**src/rtl/bomb_timer.sv**
```systemverilog
// Countdown timer for the bomb game: BCD M:SS display, strike-accelerated seconds,
// freezes on game over/defuse and flags explosion when the display reaches 0:00.
module bomb_timer #(
    parameter int unsigned CLK_HZ    = 27000000,
    parameter int unsigned START_MIN = 5,
    parameter int unsigned START_SEC = 0
) (
    input  logic       clock,
    input  logic       reset,
    input  logic       start,
    input  logic [1:0] strikes,
    input  logic       freeze,
    output logic [3:0] min_ones,
    output logic [3:0] sec_tens,
    output logic [3:0] sec_ones,
    output logic       tick,
    output logic       running,
    output logic       explode_timer
);

    localparam int unsigned CNT_W = $clog2(CLK_HZ);

    // Terminal count values (L-1); each is below CLK_HZ so fits in CNT_W bits.
    localparam logic [CNT_W-1:0] LAST_S0 = CNT_W'(CLK_HZ - 1);
    localparam logic [CNT_W-1:0] LAST_S1 = CNT_W'((3 * CLK_HZ) / 4 - 1);
    localparam logic [CNT_W-1:0] LAST_S2 = CNT_W'(CLK_HZ / 2 - 1);

    localparam logic [3:0] START_M_D = 4'(START_MIN);
    localparam logic [3:0] START_T_D = 4'(START_SEC / 10);
    localparam logic [3:0] START_O_D = 4'(START_SEC % 10);
    localparam logic       START_ZERO = (START_MIN == 0) && (START_SEC == 0);

    typedef enum logic [1:0] {
        IDLE,
        RUN,
        FROZEN,
        EXPIRED
    } state_t;

    state_t           state, state_next;
    logic [CNT_W-1:0] count, count_next;
    logic [CNT_W-1:0] last;
    logic [3:0]       min_next, tens_next, ones_next;
    logic [3:0]       dec_min, dec_tens, dec_ones;
    logic             dec_zero;
    logic             tick_next, explode_next;

    // Strike count 3 behaves as 2.
    always_comb begin
        case (strikes)
            2'd0:    last = LAST_S0;
            2'd1:    last = LAST_S1;
            default: last = LAST_S2;
        endcase
    end

    // One-second BCD decrement with borrow; clamps at 0:00.
    always_comb begin
        dec_ones = sec_ones - 4'd1;
        dec_tens = sec_tens;
        dec_min  = min_ones;
        if (sec_ones == 4'd0) begin
            dec_ones = 4'd9;
            if (sec_tens == 4'd0) begin
                dec_tens = 4'd5;
                dec_min  = (min_ones == 4'd0) ? 4'd0 : min_ones - 4'd1;
            end else begin
                dec_tens = sec_tens - 4'd1;
            end
        end
        if ((min_ones == 4'd0) && (sec_tens == 4'd0) && (sec_ones == 4'd0)) begin
            dec_min  = 4'd0;
            dec_tens = 4'd0;
            dec_ones = 4'd0;
        end
        dec_zero = (dec_min == 4'd0) && (dec_tens == 4'd0) && (dec_ones == 4'd0);
    end

    // Next-state and next-output logic.
    always_comb begin
        state_next   = state;
        count_next   = '0;
        min_next     = min_ones;
        tens_next    = sec_tens;
        ones_next    = sec_ones;
        tick_next    = 1'b0;
        explode_next = explode_timer;

        case (state)
            IDLE: begin
                if (start) begin
                    if (freeze) begin
                        state_next = FROZEN;
                    end else if (START_ZERO) begin
                        state_next   = EXPIRED;
                        explode_next = 1'b1;
                    end else begin
                        state_next = RUN;
                    end
                end
            end
            RUN: begin
                if (freeze) begin
                    state_next = FROZEN;
                end else if (count >= last) begin
                    min_next  = dec_min;
                    tens_next = dec_tens;
                    ones_next = dec_ones;
                    tick_next = 1'b1;
                    if (dec_zero) begin
                        state_next   = EXPIRED;
                        explode_next = 1'b1;
                    end
                end else begin
                    count_next = count + CNT_W'(1);
                end
            end
            default: ;
        endcase
    end

    always_ff @(posedge clock) begin
        if (reset) begin
            state         <= IDLE;
            count         <= '0;
            min_ones      <= START_M_D;
            sec_tens      <= START_T_D;
            sec_ones      <= START_O_D;
            tick          <= 1'b0;
            running       <= 1'b0;
            explode_timer <= 1'b0;
        end else begin
            state         <= state_next;
            count         <= count_next;
            min_ones      <= min_next;
            sec_tens      <= tens_next;
            sec_ones      <= ones_next;
            tick          <= tick_next;
            running       <= (state_next == RUN);
            explode_timer <= explode_next;
        end
    end

endmodule

```
**config.mk**
```make
export PLATFORM = asap7
export DESIGN_NAME = bomb_timer
export DESIGN_NICKNAME = d
export VERILOG_FILES = /design/src/rtl/bomb_timer.sv
export SDC_FILE = /design/constraint.sdc
export NUM_CORES = 1
export LEC_CHECK = 0
export ABC_CLOCK_PERIOD_IN_PS = 520
export BUFFER_PORTS_ARGS = -buffer_cell BUFx2_ASAP7_75t_R
export CAP_MARGIN = 20
export CORE_MARGIN = 1.2
export CORE_UTILIZATION = 56
export CORNER = WC
export CTS_BUF_LIST = BUFx4_ASAP7_75t_R BUFx8_ASAP7_75t_R
export DETAILED_ROUTE_END_ITERATION = 10
export HOLD_SLACK_MARGIN = 10.0
export PLACE_DENSITY_LB_ADDON = 0.1
export SLEW_MARGIN = 20
export SYNTH_ARGS = -nofsm -noshare
export SYNTH_HDL_FRONTEND = slang
export SYNTH_SLANG_ARGS = --single-unit
```
**constraint.sdc**
```tcl
# times in ps, capacitances in fF
create_clock -name clock -period 520 [get_ports clock]
set_input_delay 52 -clock clock [delete_from_list [all_inputs] [get_ports clock]]
set_output_delay 52 -clock clock [all_outputs]
set_load 1 [all_outputs]
```
**asap7_excerpts/config.mk**
```make
# From asap7/config.mk (excerpt)
# A value set with ?= is a default, which the design's own settings replace.
export DONT_USE_CELLS          = *x1p*_ASAP7* *xp*_ASAP7*
export DONT_USE_CELLS          += SDF* ICG*
export IO_PLACER_H             ?= M4
export IO_PLACER_V             ?= M5
export PLACE_DENSITY ?= 0.60
export MIN_ROUTING_LAYER       ?= M2
export MIN_CLK_ROUTING_LAYER   ?= M4
export MAX_ROUTING_LAYER       ?= M7
```
**asap7_excerpts/tech.lef**
```lef
# From asap7/lef/asap7_tech_1x_201209.lef (excerpt)
LAYER M1
  TYPE ROUTING ;
  DIRECTION VERTICAL ;
  PITCH 0.036 ;
  WIDTH 0.018 ;
END M1
LAYER M2
  TYPE ROUTING ;
  DIRECTION HORIZONTAL ;
  WIDTH 0.018 ;
  PITCH 0.045 0.036 ;
END M2
LAYER M3
  TYPE ROUTING ;
  DIRECTION VERTICAL ;
  PITCH 0.036 ;
  WIDTH 0.018 ;
END M3
LAYER M4
  TYPE ROUTING ;
  DIRECTION HORIZONTAL ;
  PITCH 0.048 ;
  WIDTH 0.024 ;
END M4
LAYER M5
  TYPE ROUTING ;
  DIRECTION VERTICAL ;
  PITCH 0.048 ;
  WIDTH 0.024 ;
END M5
LAYER M6
  TYPE ROUTING ;
  DIRECTION HORIZONTAL ;
  PITCH 0.064 ;
  WIDTH 0.032 ;
END M6
LAYER M7
  TYPE ROUTING ;
  DIRECTION VERTICAL ;
  PITCH 0.064 ;
  WIDTH 0.032 ;
  TYPE ROUTING ;
  DIRECTION VERTICAL ;
END M7
# From asap7/lef/asap7sc7p5t_28_R_1x_220121a.lef (excerpt)
SITE asap7sc7p5t
  CLASS CORE ;
  SIZE 0.054 BY 0.270 ;
END asap7sc7p5t
```
**asap7_excerpts/setRC.tcl**
```tcl
# From asap7/setRC.tcl (excerpt)
# kohm/um and fF/um, for estimates until the routed wires are extracted.
set_layer_rc -layer M2 -resistance 4.62311E-02 -capacitance 1.84542E-01
set_layer_rc -layer M3 -resistance 3.63251E-02 -capacitance 1.53955E-01
set_layer_rc -layer M4 -resistance 2.03083E-02 -capacitance 1.89434E-01
set_layer_rc -layer M5 -resistance 1.93005E-02 -capacitance 1.71593E-01
set_layer_rc -layer M6 -resistance 1.18619E-02 -capacitance 1.76146E-01
set_layer_rc -layer M7 -resistance 1.25311E-02 -capacitance 1.47030E-01
set_wire_rc -signal -resistance 3.23151E-02 -capacitance 1.73323E-01
set_wire_rc -clock -resistance 5.13971E-02 -capacitance 1.44549E-01
```
**asap7_excerpts/cells.lib**
```liberty
/* Excerpt of the cell library that the flow read, with its values unchanged. Cells: for some kinds
   of gate, the type with the most instances after synthesis. Some cells of the worst setup path
   after layout are included. Some of that path's arcs have their delay table, with only the index
   points near the path's slews and loads. Units and nominal conditions, the same in each file, are
   given once. Everything else is left out. */
/* asap7/lib/NLDM/asap7sc7p5t_AO_RVT_SS_nldm_211120.lib.gz */
library (asap7sc7p5t_AO_RVT_SS_nldm_211120) {
  delay_model : table_lookup;
  capacitive_load_unit (1,ff);
  leakage_power_unit : "1pW";
  time_unit : "1ps";
  voltage_unit : "1V";
  nom_temperature : 100;
  nom_voltage : 0.63;
  operating_conditions (PVT_0P63V_100C) {
    process : 1;
    temperature : 100;
    voltage : 0.63;
  }
  lu_table_template (delay_template_7x7_x1) {
    variable_1 : input_net_transition;
    variable_2 : total_output_net_capacitance;
  }
  cell (AO211x2_ASAP7_75t_R) {
    area : 0.23328;
    pin (Y) {
      direction : output;
      function : "(A1 * A2) + (B) + (C)";
      timing () {
        related_pin : "A2";
        timing_sense : positive_unate;
        timing_type : combinational;
        cell_fall (delay_template_7x7_x1) {
          index_1 ("10, 20, 40");
          index_2 ("1.44, 2.88, 5.76");
          values ( \
            "37.5128, 42.806, 51.4702", \
            "39.7331, 45.0265, 53.6756", \
            "43.445, 48.8064, 57.4638" \
          );
        }
      }
    }
    pin (A1) {
      direction : input;
      capacitance : 0.843544;
      rise_capacitance : 0.834482;
      fall_capacitance : 0.843544;
    }
    pin (A2) {
      direction : input;
      capacitance : 0.793978;
      rise_capacitance : 0.789468;
      fall_capacitance : 0.793978;
    }
    pin (B) {
      direction : input;
      capacitance : 0.768002;
      rise_capacitance : 0.759513;
      fall_capacitance : 0.768002;
    }
    pin (C) {
      direction : input;
      capacitance : 0.807729;
      rise_capacitance : 0.807729;
      fall_capacitance : 0.805662;
    }
  }
  cell (AO21x1_ASAP7_75t_R) {
    area : 0.08748;
    pin (Y) {
      direction : output;
      function : "(A1 * A2) + (B)";
      timing () {
        related_pin : "A2";
        timing_sense : positive_unate;
        timing_type : combinational;
        cell_fall (delay_template_7x7_x1) {
          index_1 ("5, 10, 20");
          index_2 ("2.88, 5.76, 11.52");
          values ( \
            "41.1163, 55.5401, 83.5719", \
            "42.2846, 56.7174, 84.7505", \
            "45.1823, 59.6192, 87.6683" \
          );
        }
      }
    }
    pin (A1) {
      direction : input;
      capacitance : 0.514506;
      rise_capacitance : 0.514506;
      fall_capacitance : 0.50706;
    }
    pin (A2) {
      direction : input;
      capacitance : 0.528252;
      rise_capacitance : 0.528014;
      fall_capacitance : 0.528252;
    }
    pin (B) {
      direction : input;
      capacitance : 0.529141;
      rise_capacitance : 0.525341;
      fall_capacitance : 0.529141;
    }
  }
}
/* asap7/lib/NLDM/asap7sc7p5t_INVBUF_RVT_SS_nldm_220122.lib.gz */
library (asap7sc7p5t_INVBUF_RVT_SS_nldm_211120) {
  lu_table_template (delay_template_7x7_x1) {
    variable_1 : input_net_transition;
    variable_2 : total_output_net_capacitance;
  }
  cell (BUFx3_ASAP7_75t_R) {
    area : 0.08748;
    pin (Y) {
      direction : output;
      function : "A";
      timing () {
        related_pin : "A";
        timing_sense : positive_unate;
        timing_type : combinational;
        cell_fall (delay_template_7x7_x1) {
          index_1 ("20, 40");
          index_2 ("1.44, 2.88");
          values ( \
            "30.0864, 33.4763", \
            "37.0392, 40.4033" \
          );
        }
      }
    }
    pin (A) {
      direction : input;
      capacitance : 0.587707;
      rise_capacitance : 0.587656;
      fall_capacitance : 0.587707;
    }
  }
  cell (INVx1_ASAP7_75t_R) {
    area : 0.04374;
    leakage_power () {
      value : 707.158;
    }
    pin (Y) {
      direction : output;
      function : "!A";
    }
    pin (A) {
      direction : input;
      capacitance : 0.578766;
      rise_capacitance : 0.578766;
      fall_capacitance : 0.578112;
    }
  }
}
/* asap7/lib/NLDM/asap7sc7p5t_OA_RVT_SS_nldm_211120.lib.gz */
library (asap7sc7p5t_OA_RVT_SS_nldm_211120) {
  lu_table_template (delay_template_7x7_x1) {
    variable_1 : input_net_transition;
    variable_2 : total_output_net_capacitance;
  }
  cell (OA211x2_ASAP7_75t_R) {
    area : 0.11664;
    pin (Y) {
      direction : output;
      function : "(A1 * B * C) + (A2 * B * C)";
      timing () {
        related_pin : "A1";
        timing_sense : positive_unate;
        timing_type : combinational;
        cell_fall (delay_template_7x7_x1) {
          index_1 ("20, 40, 80");
          index_2 ("1.44, 2.88");
          values ( \
            "52.2261, 58.3237", \
            "56.8861, 62.9885", \
            "65.9658, 72.1268" \
          );
        }
      }
    }
    pin (A1) {
      direction : input;
      capacitance : 0.452518;
      rise_capacitance : 0.450054;
      fall_capacitance : 0.452518;
    }
    pin (A2) {
      direction : input;
      capacitance : 0.481403;
      rise_capacitance : 0.481403;
      fall_capacitance : 0.480953;
    }
    pin (B) {
      direction : input;
      capacitance : 0.364942;
      rise_capacitance : 0.364942;
      fall_capacitance : 0.359935;
    }
    pin (C) {
      direction : input;
      capacitance : 0.375156;
      rise_capacitance : 0.375156;
      fall_capacitance : 0.368269;
    }
  }
}
/* asap7/lib/NLDM/asap7sc7p5t_SEQ_RVT_SS_nldm_220123.lib */
library (asap7sc7p5t_SEQ_RVT_SS_nldm_220123) {
  lu_table_template (delay_template_7x7) {
    variable_1 : input_net_transition;
    variable_2 : total_output_net_capacitance;
  }
  cell (DFFHQNx1_ASAP7_75t_R) {
    area : 0.2916;
    leakage_power () {
      value : 3148.24;
    }
    pin (QN) {
      direction : output;
      function : "IQN";
      timing () {
        related_pin : "CLK";
        timing_sense : non_unate;
        timing_type : rising_edge;
        cell_fall (delay_template_7x7) {
          index_1 ("20, 40");
          index_2 ("0.72, 1.44");
          values ( \
            "74.375, 82.6789", \
            "81.2066, 89.5065" \
          );
        }
      }
    }
    pin (CLK) {
      direction : input;
      capacitance : 0.446638;
      rise_capacitance : 0.446567;
      fall_capacitance : 0.446638;
    }
    pin (D) {
      direction : input;
      capacitance : 0.524726;
      rise_capacitance : 0.524726;
      fall_capacitance : 0.518657;
    }
    ff (IQN,IQNN) {
      clocked_on : "CLK";
      next_state : "!D";
    }
  }
}
/* asap7/lib/NLDM/asap7sc7p5t_SIMPLE_RVT_SS_nldm_211120.lib.gz */
library (asap7sc7p5t_SIMPLE_RVT_SS_nldm_211120) {
  lu_table_template (delay_template_7x7_x1) {
    variable_1 : input_net_transition;
    variable_2 : total_output_net_capacitance;
  }
  cell (AND3x1_ASAP7_75t_R) {
    area : 0.08748;
    leakage_power () {
      value : 1507.8;
    }
    pin (Y) {
      direction : output;
      function : "(A * B * C)";
    }
    pin (A) {
      direction : input;
      capacitance : 0.548668;
      rise_capacitance : 0.547046;
      fall_capacitance : 0.548668;
    }
    pin (B) {
      direction : input;
      capacitance : 0.511133;
      rise_capacitance : 0.511133;
      fall_capacitance : 0.501984;
    }
    pin (C) {
      direction : input;
      capacitance : 0.510343;
      rise_capacitance : 0.510343;
      fall_capacitance : 0.499426;
    }
  }
  cell (NAND2x1_ASAP7_75t_R) {
    area : 0.08748;
    leakage_power () {
      value : 1019.9;
    }
    pin (Y) {
      direction : output;
      function : "(!A) + (!B)";
    }
    pin (A) {
      direction : input;
      capacitance : 0.924899;
      rise_capacitance : 0.924899;
      fall_capacitance : 0.89242;
    }
    pin (B) {
      direction : input;
      capacitance : 0.924444;
      rise_capacitance : 0.924352;
      fall_capacitance : 0.924444;
    }
  }
  cell (OR3x1_ASAP7_75t_R) {
    area : 0.08748;
    pin (Y) {
      direction : output;
      function : "(A) + (B) + (C)";
      timing () {
        related_pin : "C";
        timing_sense : positive_unate;
        timing_type : combinational;
        cell_fall (delay_template_7x7_x1) {
          index_1 ("20, 40");
          index_2 ("0.72, 1.44");
          values ( \
            "46.2898, 51.8108", \
            "49.9615, 55.4759" \
          );
        }
      }
    }
    pin (A) {
      direction : input;
      capacitance : 0.549179;
      rise_capacitance : 0.549179;
      fall_capacitance : 0.548439;
    }
    pin (B) {
      direction : input;
      capacitance : 0.510903;
      rise_capacitance : 0.504309;
      fall_capacitance : 0.510903;
    }
    pin (C) {
      direction : input;
      capacitance : 0.511424;
      rise_capacitance : 0.50249;
      fall_capacitance : 0.511424;
    }
  }
}
```
# Use of the excerpt's cells after synthesis
# synth_cells_by_type
cell	n	total_area_um2
DFFHQNx1	42	12.247
INVx1	33	1.443
AND3x1	31	2.712
NAND2x1	26	2.274
AO21x1	22	1.925
OR3x1	22	1.925
OA211x2	10	1.166
BUFx3	4	0.350
AO211x2	2	0.467
other types (24)	113	12.160
all cells	305	36.669

# Worst setup path after layout, arc by arc
# Extracted parasitics: loads include the wires, and delays are computed at the effective capacitance, not at the whole load.
# layout_launch
path_type	register -> register
launch_clock_arrival_ps	80.3
# layout_arcs
cell	pins	edge_in_out	wire_delay_in_ps	input_transition_ps	output_load_fF	cell_delay_ps
DFFHQNx1	CLK to QN	rise to fall	0.0	36.9	1.35	87.4
OR3x1	C to Y	fall to fall	0.1	38.7	1.23	53.6
OR4x1	A to Y	fall to fall	0.1	24.1	2.88	69.6
AO21x1	B to Y	fall to fall	0.3	45.2	0.66	40.1
AO221x1	C to Y	fall to fall	0.1	15.0	1.96	55.6
AO211x2	A2 to Y	fall to fall	0.2	32.8	4.56	52.4
BUFx3	A to Y	fall to fall	0.2	33.6	1.27	34.4
AO21x1	A2 to Y	fall to fall	0.1	12.3	3.96	48.0
OA211x2	A1 to Y	fall to fall	0.6	50.5	0.61	55.7
# layout_path_end
arrival_ps	578.8
t_required_ps	598.2
path_slack_ps	19.4

==> metrics.md <==
| Metric | Value |
|---|---|
| Multi-input gate area | 21.5 um^2 |
| P_int | 0.104 mW |
| IO buf count | 20 |
| Grt total ovfl | 0 |
| Reg-to-reg startpoint | count[14] |
| Sequential area share after synthesis | 0.334 |
| Reg2Reg Setup Slack | 19 ps |
| Crit end category | flip-flop |
| Crit path DAT | 579 ps |
| Switch Pwr | between 0.03 and 0.04 mW |
| DR vias/cell | 6.90 |
| CTS H-Tree Depth | 2 |
| Gate Count Post-Synth | approximately 310 |
| Core Rows | 29 |
| Compound-Gate Fraction of Synth Area | 0.211 |
| I/O pin count | 21 |
| Post-synth top area share | 0.334 |
| Mapped cell area | 36.7 um^2 |
| Clock Latency Late Sink | 82 ps |
| Global-route wire length before repair | 1.09 mm |
| Adder-cell share of the synthesized area | 0 |
| Layout Cells excl Fill | 405 |
| Distinct cells, synth | 33 |
| Final critical-path share of the clock period | 0.963 |
| CTS tree | done |
| Final setup viols | 0 |
| Inserted Clock Buffers | 5 |
| YS warnings | 1 |
| Via count | roughly 2800 |
| Pre-CTS WS | 4.88 ps |
| 1st-pass router iterations | 4 |
| Net Count, Synth | 311 |
| Clk root buf | BUFx4 |
| Xor/xnor share of the synthesized area | 0.0262 |
| End of the worst hold path | explode_timer |
| Die Y | 10.5 um |
| Worst slew pin tran | 147 ps |
| Synthesis-to-layout area growth | 13.8% |
| Hold Crit Start | reset |
| Sink Count | 42 |
| Remaining DRCs | 0 |
| Simple-gate share of the synthesized area | 0.350 |
| Leakage | roughly 550 nW |
| # fillers | 374 |
| Switching portion of total power | 0.259 |
| Status | completed |
| Data required, critical path | approximately 600 ps |
| Power density cells | 3390 nW/um^2 |
| #FFs+latches synth | 42 |
| Setup crit start kind | flip-flop |
| Core Area | around 63 um^2 |
| Vias in the first global route | 2515 |
| Crit Path Category | flip-flop to flip-flop |
| Final antenna-violating net count | 0 |
| Main area contributors after synthesis | DFFHQNx1 33%, AND3x1 7.4%, NAND2x1 6.2% |
| Fin crit period | 501 ps |
| WHS Path Cells | 2 |
| Sequential share of power | 0.549 |
| Layout Skew | 5.14 ps |
| Share of post-route cells with drive strength above 1 | 0.323 |
| Path type of the worst min-delay path | input pin to flip-flop |
| Global Route Usage Sum | 0.0745 |
| FMAX | 2.00 GHz |
| Initial core utilization | 0.582 |
| Reg2reg end | sec_tens[3] |
| Syn Area/Cell | 0.120 um^2 |
| Post-DP Area | 40.7 um^2 |
| Post-DP HPWL | 512 um |
| Final slew viol count | 0 |
| Final Hold Viols | 0 |
| Final std cell area, no fill | 41.7 um^2 |
| Max_cap viols | 0 |
| First-iteration detailed-routing DRC count | 74 |
| Chip Width | 10.5 um |
| Max VDD drop | 0.00103 V |
| Yosys top cell by area | DFFHQNx1 |
| Clock power frac | 0.301 |
| WL/cell | 1.65 um |
| Final WS setup | between 15 and 20 ps |
| Total Wirelength | 668 um |
| Crit-path max FO | 7 |
| Clk slew on worst S/H paths | 38 ps |
| Fin nets | 352 |
| Max Root-Sink Buffers | 2 |
| Final Util | 0.662 |
| Number of diodes | 0 |
| Placer congestion estimate | 0.614 |
| CTS Hold Bufs | 0 |
| Worst reg2reg path depth | 8 |
| Die ar. | 110 um^2 |
| Largest net degree at the start of global routing | 19 |
| Register area | 12.2 um^2 |
| Largest family of logic cells by synthesized area | simple AND/OR/NAND/NOR gates |
| RSZ-0062 raised after global routing | no |
| Normalized max-slew margin | 0.541 |
| Comb pwr share | 0.149 |
| Post-Place Cells | 395 |
-- power groups by stage --
stage | logic (mW) | clock network [mW] | registers [mW]
after floorplan | 0.0182 | 0 | 0.0804
after global placement | 0.0206 | 0 | 0.0808
after detailed placement | 0.0208 | 0 | 0.0809
after CTS | 0.0208 | 0.0435 | 0.0777
after global routing | 0.0219 | 0.0456 | 0.0777
final | 0.0211 | 0.0426 | 0.0777
-- worst max-delay path, stage by stage, from the launching register on --
cell and delay [ps]:
DFFHQNx1 87, OR3x1 54, OR4x1 70, AO21x1 40, AO221x1 56, AO211x2 52
BUFx3 34, AO21x1 48, OA211x2 56
-- cells in the mapped netlist (all sizes together) --
| master | n |
|---|---|
| OAI22 | 1 |
| OA31 | 1 |
| BUF | 19 |
| AND3 | 32 |
| OR5 | 3 |
| AO21 | 22 |
| OA21 | 10 |
| NAND2 | 26 |
| OR3 | 22 |
| AND4 | 9 |
| OR4 | 7 |
| OAI21 | 3 |
| AOI22 | 2 |
| AO221 | 2 |
| OA211 | 10 |
| AO211 | 2 |
| AND5 | 5 |
| NOR2 | 11 |
| AND2 | 10 |
| DFFHQN | 42 |
| XOR2 | 1 |
| XNOR2 | 5 |
| AO22 | 3 |
| AOI211 | 3 |
| AO32 | 1 |
| INV | 33 |
| NAND3 | 3 |
| AOI21 | 7 |
| OR2 | 10 |
-- what timing repair did --
item	in CTS	in global routing
gates resized for setup	0	3
setup buffers	0	2
hold endpoints to repair	0	0
endpoints found under the setup margin	0	22
-- final cells by class --
| cell class | count | share of cell area |
|---|---|---|
| multi-input combinational | 211 | 0.516 |
| sequential | 42 | 0.294 |
| timing repair buffer | 53 | 0.0968 |
| tap | 58 | 0.0405 |
| inverter | 33 | 0.0346 |
| clock buffer | 6 | 0.0147 |
| clock inverter | 2 | 0.00384 |
-- stage by stage --
step	hold slack, ps	TNS, ps	power, mW
2_1_floorplan	76.3	-0.658	0.0986
3_3_place_gp	78.2	0	0.101
3_5_place_dp	79.4	0	0.102
4_1_cts	10.9	0	0.142
5_1_grt	11.4	0	0.145
6_report	11.8	0	0.141
-- flip-flops by register name (all words and copies together), names as in the netlist --
| register | count |
|---|---|
| sec_tens | 4 |
| state | 2 |
| sec_ones | 4 |
| tick | 1 |
| running | 1 |
| count | 25 |
| min_ones | 4 |
| explode_timer | 1 |
-- how the worst max path moves through the flow --
stage | startpoint | end | cells past startpoint
2_1_floorplan | count[0] | count[18] | 7
3_3_place_gp | count[14] | count[8] | 8
3_5_place_dp | count[14] | count[12] | 8
4_1_cts | count[14] | count[7] | 8
5_1_grt | count[14] | sec_tens[3] | 8
6_report | count[14] | sec_tens[3] | 8
-- cells by family (layout without fill, tap and decap cells) --
group	after synthesis	count (layout)
xor gates and xnor gates	6	6
AOI/OAI and AO/OA	67	67
buffers and inverters	52	94
and+or+nand+nor	138	138
DFF	42	42
-- layout by cell type (no fill, tap or decap) --
cell and instances:
NAND3x1 3, AOI211x1 3, BUFx2 49, AND4x1 8, BUFx3 2, BUFx4 6
OR3x1 22, OAI21x1 3, OA31x2 1, AND4x2 1, OA21x2 10, INVx3 1
NOR2x1 11, DFFHQNx1 42, OAI22x1 1, INVx1 33, AND3x1 31, INVx4 1
XNOR2x2 5, AND2x4 1, OR5x1 3, AO221x1 2, AND5x1 5, OR4x1 7
AND3x2 1, AND2x2 9, AOI22x1 2, OR2x2 10, AO21x1 22, AO211x2 2
NAND2x1 26, BUFx6f 2, XOR2x2 1, OA211x2 10, AOI21x1 7, AO32x1 1
AO22x1 3
-- layer usage --
layer,wire (um),share of wire,global-route usage,vias up
M7,0,0,0,-
M6,0,0,0,0
M5,15,0.022,0.0201,0
M4,59,0.088,0.0183,18
M3,350,0.52,0.160,139
M2,242,0.36,0.161,1486
M1,-,-,-,1152
No activity file was read; power rests on OpenSTA's default activity.
